## src/rtl/demux5.sv

```systemverilog
// demux5 - registered 1-to-8 demultiplexer for 5-bit register-address fields.
//
// Steers the source value In into one of eight holding registers selected by
// Sel whenever Load is sampled high. Each load raises a one-cycle one-hot
// pulse on Valid for the target lane, and LastSel records the lane index.
// All outputs come straight from flops.
//
// Optional feature macro: DEMUX5_CLEAR_EN
//   Adds the Clear port. Clear zeroes all lanes, Valid and LastSel at the
//   edge, except that a simultaneous Load still writes lane Sel.
//
// Ports:
//   clk            in   clock, rising edge active
//   reset_n        in   asynchronous active-low reset
//   In     [4:0]   in   source value
//   Sel    [2:0]   in   destination lane index
//   Load           in   write strobe
//   Clear          in   synchronous clear (DEMUX5_CLEAR_EN only)
//   Out0..Out7 [4:0] out holding registers
//   Valid  [7:0]   out  one-hot load pulse, bit i = lane i loaded last edge
//   LastSel [2:0]  out  most recently loaded lane
module demux5 (
   input  logic       clk,
   input  logic       reset_n,
   input  logic [4:0] In,
   input  logic [2:0] Sel,
   input  logic       Load,
`ifdef DEMUX5_CLEAR_EN
   input  logic       Clear,
`endif
   output logic [4:0] Out0,
   output logic [4:0] Out1,
   output logic [4:0] Out2,
   output logic [4:0] Out3,
   output logic [4:0] Out4,
   output logic [4:0] Out5,
   output logic [4:0] Out6,
   output logic [4:0] Out7,
   output logic [7:0] Valid,
   output logic [2:0] LastSel
);

   logic [4:0] lane_q [8];
   logic [4:0] lane_d [8];
   logic [7:0] valid_q, valid_d;
   logic [2:0] last_q, last_d;

   always_comb begin
      for (int unsigned i = 0; i < 8; i++) begin
         lane_d[i] = lane_q[i];
      end
      valid_d = '0;
      last_d  = last_q;

`ifdef DEMUX5_CLEAR_EN
      if (Clear) begin
         for (int unsigned i = 0; i < 8; i++) begin
            lane_d[i] = '0;
         end
         last_d = '0;
      end
`endif

      // Load is evaluated last so it overrides Clear on the selected lane.
      if (Load) begin
         lane_d[Sel] = In;
         valid_d     = 8'(1) << Sel;
         last_d      = Sel;
      end
   end

   always_ff @(posedge clk or negedge reset_n) begin
      if (!reset_n) begin
         for (int unsigned i = 0; i < 8; i++) begin
            lane_q[i] <= '0;
         end
         valid_q <= '0;
         last_q  <= '0;
      end else begin
         for (int unsigned i = 0; i < 8; i++) begin
            lane_q[i] <= lane_d[i];
         end
         valid_q <= valid_d;
         last_q  <= last_d;
      end
   end

   assign Out0    = lane_q[0];
   assign Out1    = lane_q[1];
   assign Out2    = lane_q[2];
   assign Out3    = lane_q[3];
   assign Out4    = lane_q[4];
   assign Out5    = lane_q[5];
   assign Out6    = lane_q[6];
   assign Out7    = lane_q[7];
   assign Valid   = valid_q;
   assign LastSel = last_q;

endmodule

```

## config.mk

```make
export PLATFORM = ihp-sg13g2
export DESIGN_NAME = demux5
export DESIGN_NICKNAME = d
export VERILOG_FILES = /design/src/rtl/demux5.sv
export SDC_FILE = /design/constraint.sdc
export NUM_CORES = 1
export LEC_CHECK = 0
export ABC_AREA = 1
export BUFFER_PORTS_ARGS = -buffer_cell sg13g2_buf_2
export CAP_MARGIN = 15
export CORE_MARGIN = 20
export CORE_UTILIZATION = 52
export CTS_BUF_LIST = sg13g2_buf_16
export DETAILED_ROUTE_END_ITERATION = 16
export GPL_TIMING_DRIVEN = 1
export PLACE_DENSITY = 0.79
export SLEW_MARGIN = 20
export SYNTH_ARGS = -nofsm -noshare
export SYNTH_HDL_FRONTEND = slang
export SYNTH_SLANG_ARGS = --single-unit
```

## constraint.sdc

```tcl
create_clock -name clk -period 0.8 [get_ports clk]
set_input_delay 0.12 -clock clk [delete_from_list [all_inputs] [get_ports clk]]
set_output_delay 0.12 -clock clk [all_outputs]
set_load 0.01 [all_outputs]
```

Word level (Yosys, flattened, before mapping)
Index checks and enable logic that the tools add are counted.
{"block": "word_totals", "in_bits": 11, "regBits": 51, "elab_cells": 19}
{"block": "op_classes", "order_cmp": 2, "n_bitwise": 1, "n_mux": 4, "shift": 1, "reduce_logical": 1}
{"op": "bitwise mux 40 bit", "count": 1}
{"op": "demux 5 bit (select 3 bit)", "count": 1}
{"op": "2-to-1 mux 8 bit", "count": 1}
{"op": "left shift 1 x 3 -> 8 bit, first input constant", "count": 1}
{"op": "2-to-1 mux 5 bit", "count": 1}
{"op": ">= comparator 4 bit, second input constant", "count": 1}
{"op": "less-than comparator 4 x 1 -> 1 bit, second input constant", "count": 1}
{"op": "NOT 3 -> 4 bit", "count": 1}
{"op": "logical AND 1 bit", "count": 1}

Logic depth before layout (Yosys ltp)
Gate-level depths: netlist of run 1.
{"block": "logic_depth", "word_depth": 6, "depth_mapped": 5, "ltp_nobuf": 5}

Worst setup path before layout of run 1
No wires, ideal clock.
{"block": "synth_timing", "path_kind": "input -> register", "from": "input port Load", "to": "register lane_q, in the netlist Out2[0]", "path_stages": 5, "n_path_buf": 1, "arrival_time_ps": 538, "t_required_ps": 682, "setup_slack_ps": 143, "path_cell_list": "inv_4 nor2_2 buf_8 nand3_1 nand2_1"}
{"item": "start, declared", "line": "27", "source": "input logic Load,"}
{"item": "end signal, assigned by index", "line": "81", "source": "lane_q[i] <= lane_d[i];"}
{"item": "end, declared", "line": "43", "source": "logic [4:0] lane_q [8];"}

==> summary.md, run 1 <==
| Metric | Value |
|---|---|
| Clk pwr share | between 30% and 40% |
| Synth Warn # | 1 |
| Initial antenna violation count | 0 |
| Reg-to-Reg Start | Out6[0] |
| Total power | 0.00721 W |
| Starting Density | between 50% and 60% |
| Avg Inst Size Synth | 18.0 sq um |
| Net count after synthesis | about 220 |
| Worst hold slack | 0.202 ns |
| CP max stage delay | between 0.1 and 0.15 ns |
| RSZ-0062 raised after global routing | no |
| Port-buffer cells | between 60 and 70 |
| Worst-Skew Late Latency | 0.16 ns |
| Worst Path Required | about 0.84 ns |
| Inst Count DP | roughly 290 |
| Worst setup path class | in2reg |
| Critical-path top delay cell | buf_1 |
| Most frequent cells in the layout | nand2_1, buf_2, dfrbpq_1 |
| Comb power frac | between 10% and 20% |
| Grt ovf | 0 |
| Pwr Density | 1450 mW/mm^2 |
| VDD IR-drop max | 26.4 mV |
| Startpoint types | input pin |
| CTS Buf Count | 9 |
| Final wirelength | 7.52 mm |
| Syn Inst Count | approximately 210 |
| CP arrival | around 0.68 ns |
| Max-fanout violation count | 0 |
| Tap cells | 0 |
| Critical Path End Type | register |
| Resized Gates After CTS | 0 |
| Wire length on Metal2 | around 4.0 mm |
| Area leader, netlist | dfrbpq_1 |
| Leak Pwr | roughly 150 nW |
| Non-Filler Instances | between 300 and 400 |
| Setup TNS Final | 0 ns |
| DPL Wire Length | 5.82 mm |
| Slew @ Worst Pin | around 0.22 ns |
| Die W | roughly 120 um |
| Post-Syn Area | between 0.003 and 0.004 sq mm |
| Yosys reg bits | between 50 and 60 |
| NetSw | approximately 0.0013 W |
| Root buf cell | buf_16 |
| Crit share post-route | between 70% and 80% |
| Crit-path cells | buf_2 > inv_4 > nor2_2 > buf_1 > nand2_2 > nand2_1 > nand2_1 |
| Fill cell count | about 300 |
| Pint | about 0.0060 W |
| Seq/Total Area, Yosys | 66.6% |
| Die area | between 0.015 and 0.02 sq mm |
| Top cell type's share of synthesized area | between 60% and 70% |
| Hold Buf Count CTS | 0 |
| Final nets | around 310 |
| CTS tree | done |
| Final setup fails | 0 |
| Residual DRC | 0 |
| DR top layer | Metal4 |
| Yosys cell types | 13 |
| Post-CTS Setup Repair Bufs | 0 |
| Hold path startpoint | Sel[2] |
| Buf+Inv Stages, Crit Path | 3 |
| Power share of the sequential group | between 50% and 60% |
| Core area | approximately 0.0067 sq mm |
| Outcome | finished clean |
| Via Count | around 1600 |
| Min-Delay Path Class | in2reg |
| Most Frequent Cell on Critical Path | nand2_1 |
| Fin util | 74.2% |
| Area growth, synth to finish | 32.7% |
| Crit-path max FO | 6 |
| Number of I/O pins | slightly above 60 |
| Clock transition at the registers of the reported paths | 0.02 ns |
| Maximum clock path buffer count | 2 |
| Layout cell share with drive strength beyond 1 | 31.8% |
| Final hold vios | 0 |
| Synth top area cells | dfrbpq_1, nand2_1, nand3_1, nor2_1, nand2_2 |
| Antenna diodes | 0 |
| Initial drt markers | 72 |
| Final Critical Period | 0.639 ns |
| Routed vias/inst | ~5.4 |
| Critical path origin | Load |
| TritonRoute pass-1 iters | 4 |
| Most common cell after layout, fill and taps aside | nand2_1 |
| Detail Route Metal4 WL | around 92 um |
| Rel. slew slack | about nine tenths |
| DRT antenna net count | 0 |
| CTS sink cnt | a little over 50 |
| Sw Share | roughly 17% |
| DR WL/cell | 24.7 um |
| Worst clock skew | 0 ns |
| CTS H-Tree Depth | 3 |
| Detail Route Metal3 WL | ~3.5 mm |
| RD Place Congestion | between 0.5 and 0.6 |
| # rows | 21 |
| Largest net degree at the start of global routing | 9 |
| Max Slew Vio Count | 0 |
| Max frequency | about 1600 MHz |
| Number of global-route vias before repair | about 1800 |
| Total track usage | 6.88% |
| Die height | roughly 120 um |
| Max Cap Violations | 0 |
| Top Family by Delay on Critical Path | simple AND/OR/NAND/NOR gates |
| First-pass GRT wire length | 11.7 mm |
-- power groups by stage --
stage          Sequential (W)  Combinational (W)  Clock, W
2_1_floorplan         0.00416           0.000215         0
3_3_place_gp          0.00409           0.000763         0
3_5_place_dp          0.00410           0.000787         0
4_1_cts               0.00408           0.000790   0.00240
5_1_grt               0.00411           0.000860   0.00249
6_report              0.00408           0.000767   0.00237
-- tightest hold or removal path, stage by stage --
cell     delay [ns]
buf_2          0.08
nand2_1        0.05
nor2_2         0.06
-- cells in the mapped netlist, drive strengths merged --
library cell and instances:
a21o 1, a21oi 2, buf 2, dfrbpq 51
inv 10, nand2 97, nand3 20, nor2 20
nor3 5
-- cells by family after synthesis --
family / synth area share (%)
AOI/OAI and AO/OA: 0.822
buffers and inverters: 2.61
and+or+nand+nor: 29.9
DFF: 66.6
-- cell type report --
class                      count  area (sq um)  area share [%]
timing repair buffer          85           822            16.5
sequential                    51          2500            50.2
inverter                      10          65.3            1.31
clock inverter                 5          27.2           0.547
multi-input combinational    145          1150            23.2
clock buffer                   9           408            8.21
-- through the flow --
stage                     instance area [sq um]  setup WS, ns
final                                      4980         0.161
after global routing                       4980        0.0897
after CTS                                  4980         0.172
after detailed placement                   4540      -0.00282
after global placement                     4540        0.0138
after floorplan                            3750         0.143
-- worst paths after layout --
path                       cells past startpoint        to  slack (ns)
hold / removal                                 3  Valid[5]        0.20
setup / recovery                               7   Out0[1]        0.16
min in group asynchronous                      2   Out0[4]        0.26
setup reg to reg                               2   Out6[0]        0.37
hold reg to reg                                2   Out3[3]        0.28
max in group asynchronous                      3   Out7[4]        0.34
-- metal layers --
layer | GRT usage, % | vias up
Metal1 | - | 890
Metal2 | 17.2 | 741
Metal3 | 11.1 | 13
Metal4 | 0 | 0
Metal5 | 0 | -
-- flip-flops by register name, indices dropped and copies added (netlist names) --
name     flops
Valid        8
Out0         5
Out1         5
Out2         5
Out3         5
Out4         5
Out5         5
Out6         5
Out7         5
LastSel      3
Power figures use the tool's default switching activity.
==> run 2, diff against run 1 <==
--- a/config.mk
+++ b/config.mk
@@ -5,11 +5,11 @@
 export SDC_FILE = /design/constraint.sdc
 export NUM_CORES = 1
 export LEC_CHECK = 0
-export ABC_AREA = 1
+export ABC_AREA = 0
 export BUFFER_PORTS_ARGS = -buffer_cell sg13g2_buf_2
 export CAP_MARGIN = 15
 export CORE_MARGIN = 20
-export CORE_UTILIZATION = 52
+export CORE_UTILIZATION = 51
 export CTS_BUF_LIST = sg13g2_buf_16
 export DETAILED_ROUTE_END_ITERATION = 16
 export GPL_TIMING_DRIVEN = 1
==> run 2 against run 1 <==
Flip-flop and latch count did not move. Register-to-register slack barely moved. Sequential share of layout area rose by 2.5 points. Clock power barely moved. Sequential power rose by 2%. Cell area fell by 4.7%. Global-route usage fell by 0.55 points. Critical endpoint is now Out6[2]. Highest routed layer unchanged.
==> summary.md, run 2 <==
| Metric | Value |
|---|---|
| Net count after synthesis | 129 (-41%) |
| Main flop type after synthesis | dfrbpq_1 |
| Post-CTS Setup Repair Bufs | 0 (unchanged) |
| DR WL/cell | 32.8 um (+33%) |
| Inst Count DP | 195 (-33%) |
| Tap cells | 0 (unchanged) |
| Worst setup path class | in2reg |
| Worst clock skew | 0 ns (unchanged) |
| Maximum clock path buffer count | 2 (unchanged) |
| Clock transition at the registers of the reported paths | 0.02 ns (about the same) |
| Most common cell after layout, fill and taps aside | buf_2 |
| RSZ-0062 raised after global routing | no |
| Post-Syn Area | 0.00351 sq mm (-6.3%) |
| Total track usage | 6.33% (-0.55 points) |
| Syn Inst Count | 118 (-43%) |
| Critical path origin | Load |
| Register-to-register setup slack | 0.36 ns (about the same) |
| Max FFs per register | 8 (unchanged) |
| Leak Pwr | 154 nW (+5.9%) |
| RD Place Congestion | 0.565 (+4.2%) |
| Synth top area cells | dfrbpq_1, mux2_1, inv_1, mux2_2, nor3_2 |
| Core area | 0.00655 sq mm (-2.3%) |
| Crit-path max FO | 6 (unchanged) |
| Synth Warn # | 1 (unchanged) |
| Initial antenna violation count | 0 (unchanged) |
| Worst-Skew Late Latency | 0.16 ns (about the same) |
| Final setup fails | 0 (unchanged) |
| Avg Inst Size Synth | 29.8 sq um (+65%) |
| # rows | 21 (unchanged) |
| Crit path depth | 4 (-3) |
| CP max stage delay | 0.24 ns (+0.10 ns) |
| DPL Wire Length | 5.36 mm (-8.0%) |
| Reg2reg path depth | 1 (-1) |
| TritonRoute pass-1 iters | 4 (unchanged) |
| Yosys cell types | 15 (+2) |
| Yosys reg bits | 51 (unchanged) |
| R2R Path End | LastSel[1] |
| Rel. slew slack | 93.2% (+2.0 points) |
| Hold Buf Count CTS | 0 (unchanged) |
| Setup ws final | 0.0958 ns (-0.0653 ns) |
| CTS sink cnt | 51 (unchanged) |
| Resized Gates After CTS | 0 (unchanged) |
| Crit share post-route | 88.0% (+8.2 points) |
| First-pass GRT wire length | 10.1 mm (-14%) |
| Crit-path cells | buf_2 > nor2b_2 > and3_1 > mux2_1 |
| Via Count | 1190 (-28%) |
| CP arrival | 0.74 ns (+0.06 ns) |
| CTS tree | done |
| Setup slack at placement | -0.0657 ns (-0.0629 ns) |
| Startpoint types | input pin |
| Seq/Total Area, Yosys | 71.1% (+4.5 points) |
| Routed vias/inst | 5.69 (+5.6%) |
| Critical-path top delay cell | and3_1 |
| Die height | 123 um (-1.5%) |
| Antenna diodes | 0 (unchanged) |
| Top Family by Delay on Critical Path | simple AND/OR/NAND/NOR gates |
| Detail Route Metal3 WL | 2.80 mm (-20%) |
| Starting Density | 53.6% (-2.3 points) |
| Final Critical Period | 0.704 ns (+0.0653 ns) |
| Number of global-route vias before repair | 1277 (-28%) |
| Reg-to-Reg Start | LastSel[1] |
| Area leader, netlist | dfrbpq_1 |
| Top-count cell post-synth | dfrbpq_1 |
| VDD IR-drop max | 6.63 mV (-75%) |
| Port-buffer cells | 61 (unchanged) |
| CTS Buf Count | 9 (unchanged) |
| Setup TNS Final | 0 ns (unchanged) |
| Grt ovf | 0 (unchanged) |
| Root buf cell | buf_16 |
| Slew @ Worst Pin | 0.169 ns (-0.0493 ns) |
| Max Slew Vio Count | 0 (unchanged) |
| Most frequent cells in the layout | buf_2, dfrbpq_1, mux2_1 |
| Fill cell count | 281 (-6.6%) |
| Residual DRC | 0 (unchanged) |
| Max frequency | 1420 MHz (-9.3%) |
| Top cell type's share of synthesized area | 71.1% (+4.5 points) |
| Max Cap Violations | 0 (unchanged) |
| DRT antenna net count | 0 (unchanged) |
| Outcome | finished clean |
| Final wirelength | 6.85 mm (-8.9%) |
| Pwr Density | 1570 mW/mm^2 (+8.0%) |
| Worst Path Required | 0.84 ns (about the same) |
| Final hold vios | 0 (unchanged) |
| Max-fanout violation count | 0 (unchanged) |
| Worst setup endpoint | Out6[2] |
| Die W | 123 um (-1.5%) |
| Final nets | 217 (-31%) |
| Detail Route Metal4 WL | 55 um (-40%) |
| Wire length on Metal2 | 3.99 mm (+1.1%) |
| Commonest cells post-synth | dfrbpq_1, mux2_1, inv_1 |
| Die area | 0.0151 sq mm (-3.1%) |
| Initial drt markers | 49 (-32%) |
| Non-Filler Instances | 209 (-31%) |
| Layout cell share with drive strength beyond 1 | 43.5% (+12 points) |
| CTS H-Tree Depth | 3 (unchanged) |
| Critical Path End Type | register |
| Min-Delay Path Class | in2async |
| Buf+Inv Stages, Crit Path | 1 (-2) |
| Area growth, synth to finish | 34.9% |
| Largest net degree at the start of global routing | 9 (unchanged) |
| Number of I/O pins | 62 (unchanged) |
==> run 2: area by class of cell <==
| class | instances | area [sq um] | area share, % |
|---|---|---|---|
| Timing Repair Buffer | 82 | 858 | 18.1 |
| Inverter | 8 | 43.5 | 0.919 |
| Clock inverter | 5 | 27.2 | 0.574 |
| Clock buffer | 9 | 408 | 8.61 |
| Multi-Input combinational cell | 54 | 904 | 19.1 |
| Sequential cell | 51 | 2500 | 52.7 |
==> run 2: power breakdown <==
group          internal [W]  switching (W)  total [W]
sequential          0.00402       0.000154    0.00417
combinational      0.000499       0.000388   0.000887
clock               0.00165       0.000710    0.00236
total               0.00617        0.00125    0.00742
==> run 2: worst min path at each step <==
stage / slack (ns) / end / cells past startpoint / startpoint
global route: 0.21 / LastSel[0] / 1 / reset_n
finish: 0.21 / LastSel[0] / 1 / reset_n
global placement: 0.28 / LastSel[0] / 2 / LastSel[0]
detailed placement: 0.29 / LastSel[0] / 2 / LastSel[0]
CTS: 0.20 / LastSel[0] / 1 / reset_n
floorplan: 0.20 / LastSel[0] / 1 / Load
==> run 2: logic make-up (layout without fill, tap and decap cells) <==
| family | after synthesis | in the layout | synth area share, % |
|---|---|---|---|
| flops | 51 | 51 | 71.1 |
| mux | 42 | 42 | 21.8 |
| buf+inv | 13 | 104 | 3.15 |
| simple gates | 11 | 11 | 3.67 |
| compound gates | 1 | 1 | 0.258 |
==> run 2: metrics by stage <==
step / hold WS, ns / power, W / util [%] / instance area [sq um]
floorplan: 0.201 / 0.00452 / - / 3510
global placement: 0.282 / 0.00505 / 65.7 / 4300
detailed placement: 0.292 / 0.00510 / 65.7 / 4300
CTS: 0.199 / 0.00749 / 72.3 / 4740
global route: 0.207 / 0.00763 / 72.3 / 4740
finish: 0.206 / 0.00742 / 72.3 / 4740
==> run 2: metal layers <==
| metal | up-vias | share of wire, % | track usage [%] |
|---|---|---|---|
| Metal4 | 0 | 0.80 | 0 |
| Metal5 | - | 0 | 0 |
| Metal3 | 11 | 41 | 9.07 |
| Metal1 | 627 | - | - |
| Metal2 | 552 | 58 | 17.3 |
==> run 3, diff against run 2 <==
--- a/config.mk
+++ b/config.mk
@@ -8,6 +8,7 @@
 export ABC_AREA = 0
 export BUFFER_PORTS_ARGS = -buffer_cell sg13g2_buf_2
 export CAP_MARGIN = 15
+export CORE_ASPECT_RATIO = 0.7
 export CORE_MARGIN = 20
 export CORE_UTILIZATION = 51
 export CTS_BUF_LIST = sg13g2_buf_16
==> run 3 against run 2 <==
Register-to-register slack hardly changed. Clock power hardly changed. Combinational power is 3.2% lower.
==> summary.md, run 3 (synthesized netlist as in run 2, its figures left out) <==
| Metric | Value |
|---|---|
| Final hold vios | 0 (unchanged) |
| Power share of the sequential group | 56.4% (+0.2 points) |
| Starting Density | 55.3% (+1.7 points) |
| Inst Count DP | 197 (+1.0%) |
| Max frequency | 1340 MHz (-5.8%) |
| VDD IR-drop max | 20.2 mV (+200%) |
| Layout cell share with drive strength beyond 1 | 42.5% (-1.1 points) |
| DR WL/cell | 32.1 um (-2.0%) |
| Die height | 109 um (-11%) |
| Die area | 0.0152 sq mm (+0.70%) |
| Worst setup path class | in2reg |
| Worst-Skew Late Latency | 0.16 ns (about the same) |
| Worst clock skew | 0 ns (unchanged) |
| Worst Path Required | 0.84 ns (about the same) |
| Pint | 0.00616 W (-0.16%) |
| # rows | 17 (-19%) |
| Antenna diodes | 0 (unchanged) |
| Residual DRC | 0 (unchanged) |
| Clock transition at the registers of the reported paths | 0.02 ns (about the same) |
| RSZ-0062 raised after global routing | no |
| DRT antenna net count | 0 (unchanged) |
| Crit-path max FO | 6 (unchanged) |
| Comb power frac | 11.6% (-0.3 points) |
| Port-buffer cells | 61 (unchanged) |
| Leak Pwr | 151 nW (-2.0%) |
| RD Place Congestion | 0.553 (-2.1%) |
| Core area | 0.00635 sq mm (-3.0%) |
| Final setup fails | 0 (unchanged) |
| CTS sink cnt | 51 (unchanged) |
| Clk pwr share | 32.0% (+0.2 points) |
| Register-to-register setup slack | 0.36 ns (about the same) |
| Placed instance area | 0.00425 sq mm (-1.2%) |
| Setup TNS Final | 0 ns (unchanged) |
| Number of I/O pins | 62 (unchanged) |
| Outcome | finished clean |
| TritonRoute pass-1 iters | 4 (unchanged) |
| Total track usage | 6.34% (+0.0089 points) |
| Initial antenna violation count | 0 (unchanged) |
| Post-Layout Inst Area | 0.00471 sq mm (-0.61%) |
| CTS Buf Count | 9 (unchanged) |
| DPL Wire Length | 5.23 mm (-2.3%) |
| Sw Share | 16.7% (-0.15 points) |
| Most frequent cells in the layout | buf_2, dfrbpq_1, mux2_1 |
| Reg-to-Reg Start | LastSel[0] |
| Initial drt markers | 54 (+10%) |
| Non-Filler Instances | 212 (+1.4%) |
| Routed vias/inst | 5.65 (-0.84%) |
| Pwr Density | 1570 mW/mm^2 (+0.27%) |
| Resized Gates After CTS | 0 (unchanged) |
| Final wirelength | 6.81 mm (-0.58%) |
| Final nets | 220 (+1.4%) |
| Root buf cell | buf_16 |
| Grt ovf | 0 (unchanged) |
| Via Count | 1197 (+0.59%) |
| Slew @ Worst Pin | 0.178 ns (+0.00851 ns) |
| NetSw | 0.00124 W (-1.2%) |
| Min-Delay Path Class | in2async |
| Largest net degree at the start of global routing | 9 (unchanged) |
| Area growth, synth to finish | 34.1% |
| CTS H-Tree Depth | 3 (unchanged) |
| Max Slew Vio Count | 0 (unchanged) |
| Number of global-route vias before repair | 1345 (+5.3%) |
| Die W | 139 um (+13%) |
| Tap cells | 0 (unchanged) |
| Startpoint types | input pin |
| Reg2reg path depth | 2 (+1) |
| Max-fanout violation count | 0 (unchanged) |
| Max FFs per register | 8 (unchanged) |
| CTS tree | done |
| R2R Path End | LastSel[0] |
| Crit share post-route | 93.5% (+5.5 points) |
| Critical Path End Type | register |
| First-pass GRT wire length | 10.3 mm (+2.5%) |
| Rel. slew slack | 92.9% (-0.34 points) |
| Maximum clock path buffer count | 2 (unchanged) |
| CP arrival | 0.79 ns (+0.05 ns) |
| Max Cap Violations | 0 (unchanged) |
| Final Critical Period | 0.748 ns (+0.0437 ns) |
| Most common cell after layout, fill and taps aside | buf_2 |
run 3: critical path: stages:
cell     delay [ns]
buf_2          0.07
nor2b_2        0.14
and3_1         0.26
mux2_1         0.20
run 3: area by class of cell:
type / count / area, sq um
fill: 233 / 1640
timing repair buffer: 85 / 829
sequential: 51 / 2500
inverter: 8 / 43.5
clock inverter: 5 / 27.2
clock buffer: 9 / 408
multi-input combinational: 54 / 904
run 3: worst max path at each step:
stage | end | slack, ns | startpoint | depth (start not counted)
floorplan | Out6[0] | 0.07 | Load | 4
global placement | Out5[2] | -0.06 | Load | 5
detailed placement | Out5[4] | -0.13 | Load | 5
CTS | Out5[0] | 0.04 | Load | 5
global route | Out6[2] | 0.03 | Load | 4
finish | Out6[3] | 0.05 | Load | 4
run 3: power groups by stage:
stage / Clock, W / Sequential, W / Combinational, W
after global routing: 0.00248 / 0.00422 / 0.000937
after detailed placement: 0 / 0.00420 / 0.000881
final: 0.00237 / 0.00417 / 0.000859
after CTS: 0.00239 / 0.00418 / 0.000886
after floorplan: 0 / 0.00426 / 0.000265
after global placement: 0 / 0.00418 / 0.000860
run 3: through the flow:
step,utilization [%],hold slack (ns),setup WS (ns),total power (W)
2_1_floorplan,-,0.201,0.0706,0.00452
3_3_place_gp,66.9,0.283,-0.0552,0.00504
3_5_place_dp,66.9,0.302,-0.128,0.00508
4_1_cts,73.8,0.151,0.0443,0.00745
5_1_grt,74.1,0.156,0.0336,0.00763
6_report,74.1,0.161,0.0521,0.00740
run 3: layer usage:
| layer | GRT usage (%) | wire, um | vias up |
|---|---|---|---|
| Metal2 | 15.3 | 3590 | 557 |
| Metal1 | - | - | 633 |
| Metal5 | 0 | 0 | - |
| Metal3 | 10.6 | 3200 | 7 |
| Metal4 | 0 | 23 | 0 |
run 3: timing repair:
item                                    CTS  global route
endpoints found under the setup margin    0             2
hold buffers                              0             0
setup buffers                             0             1
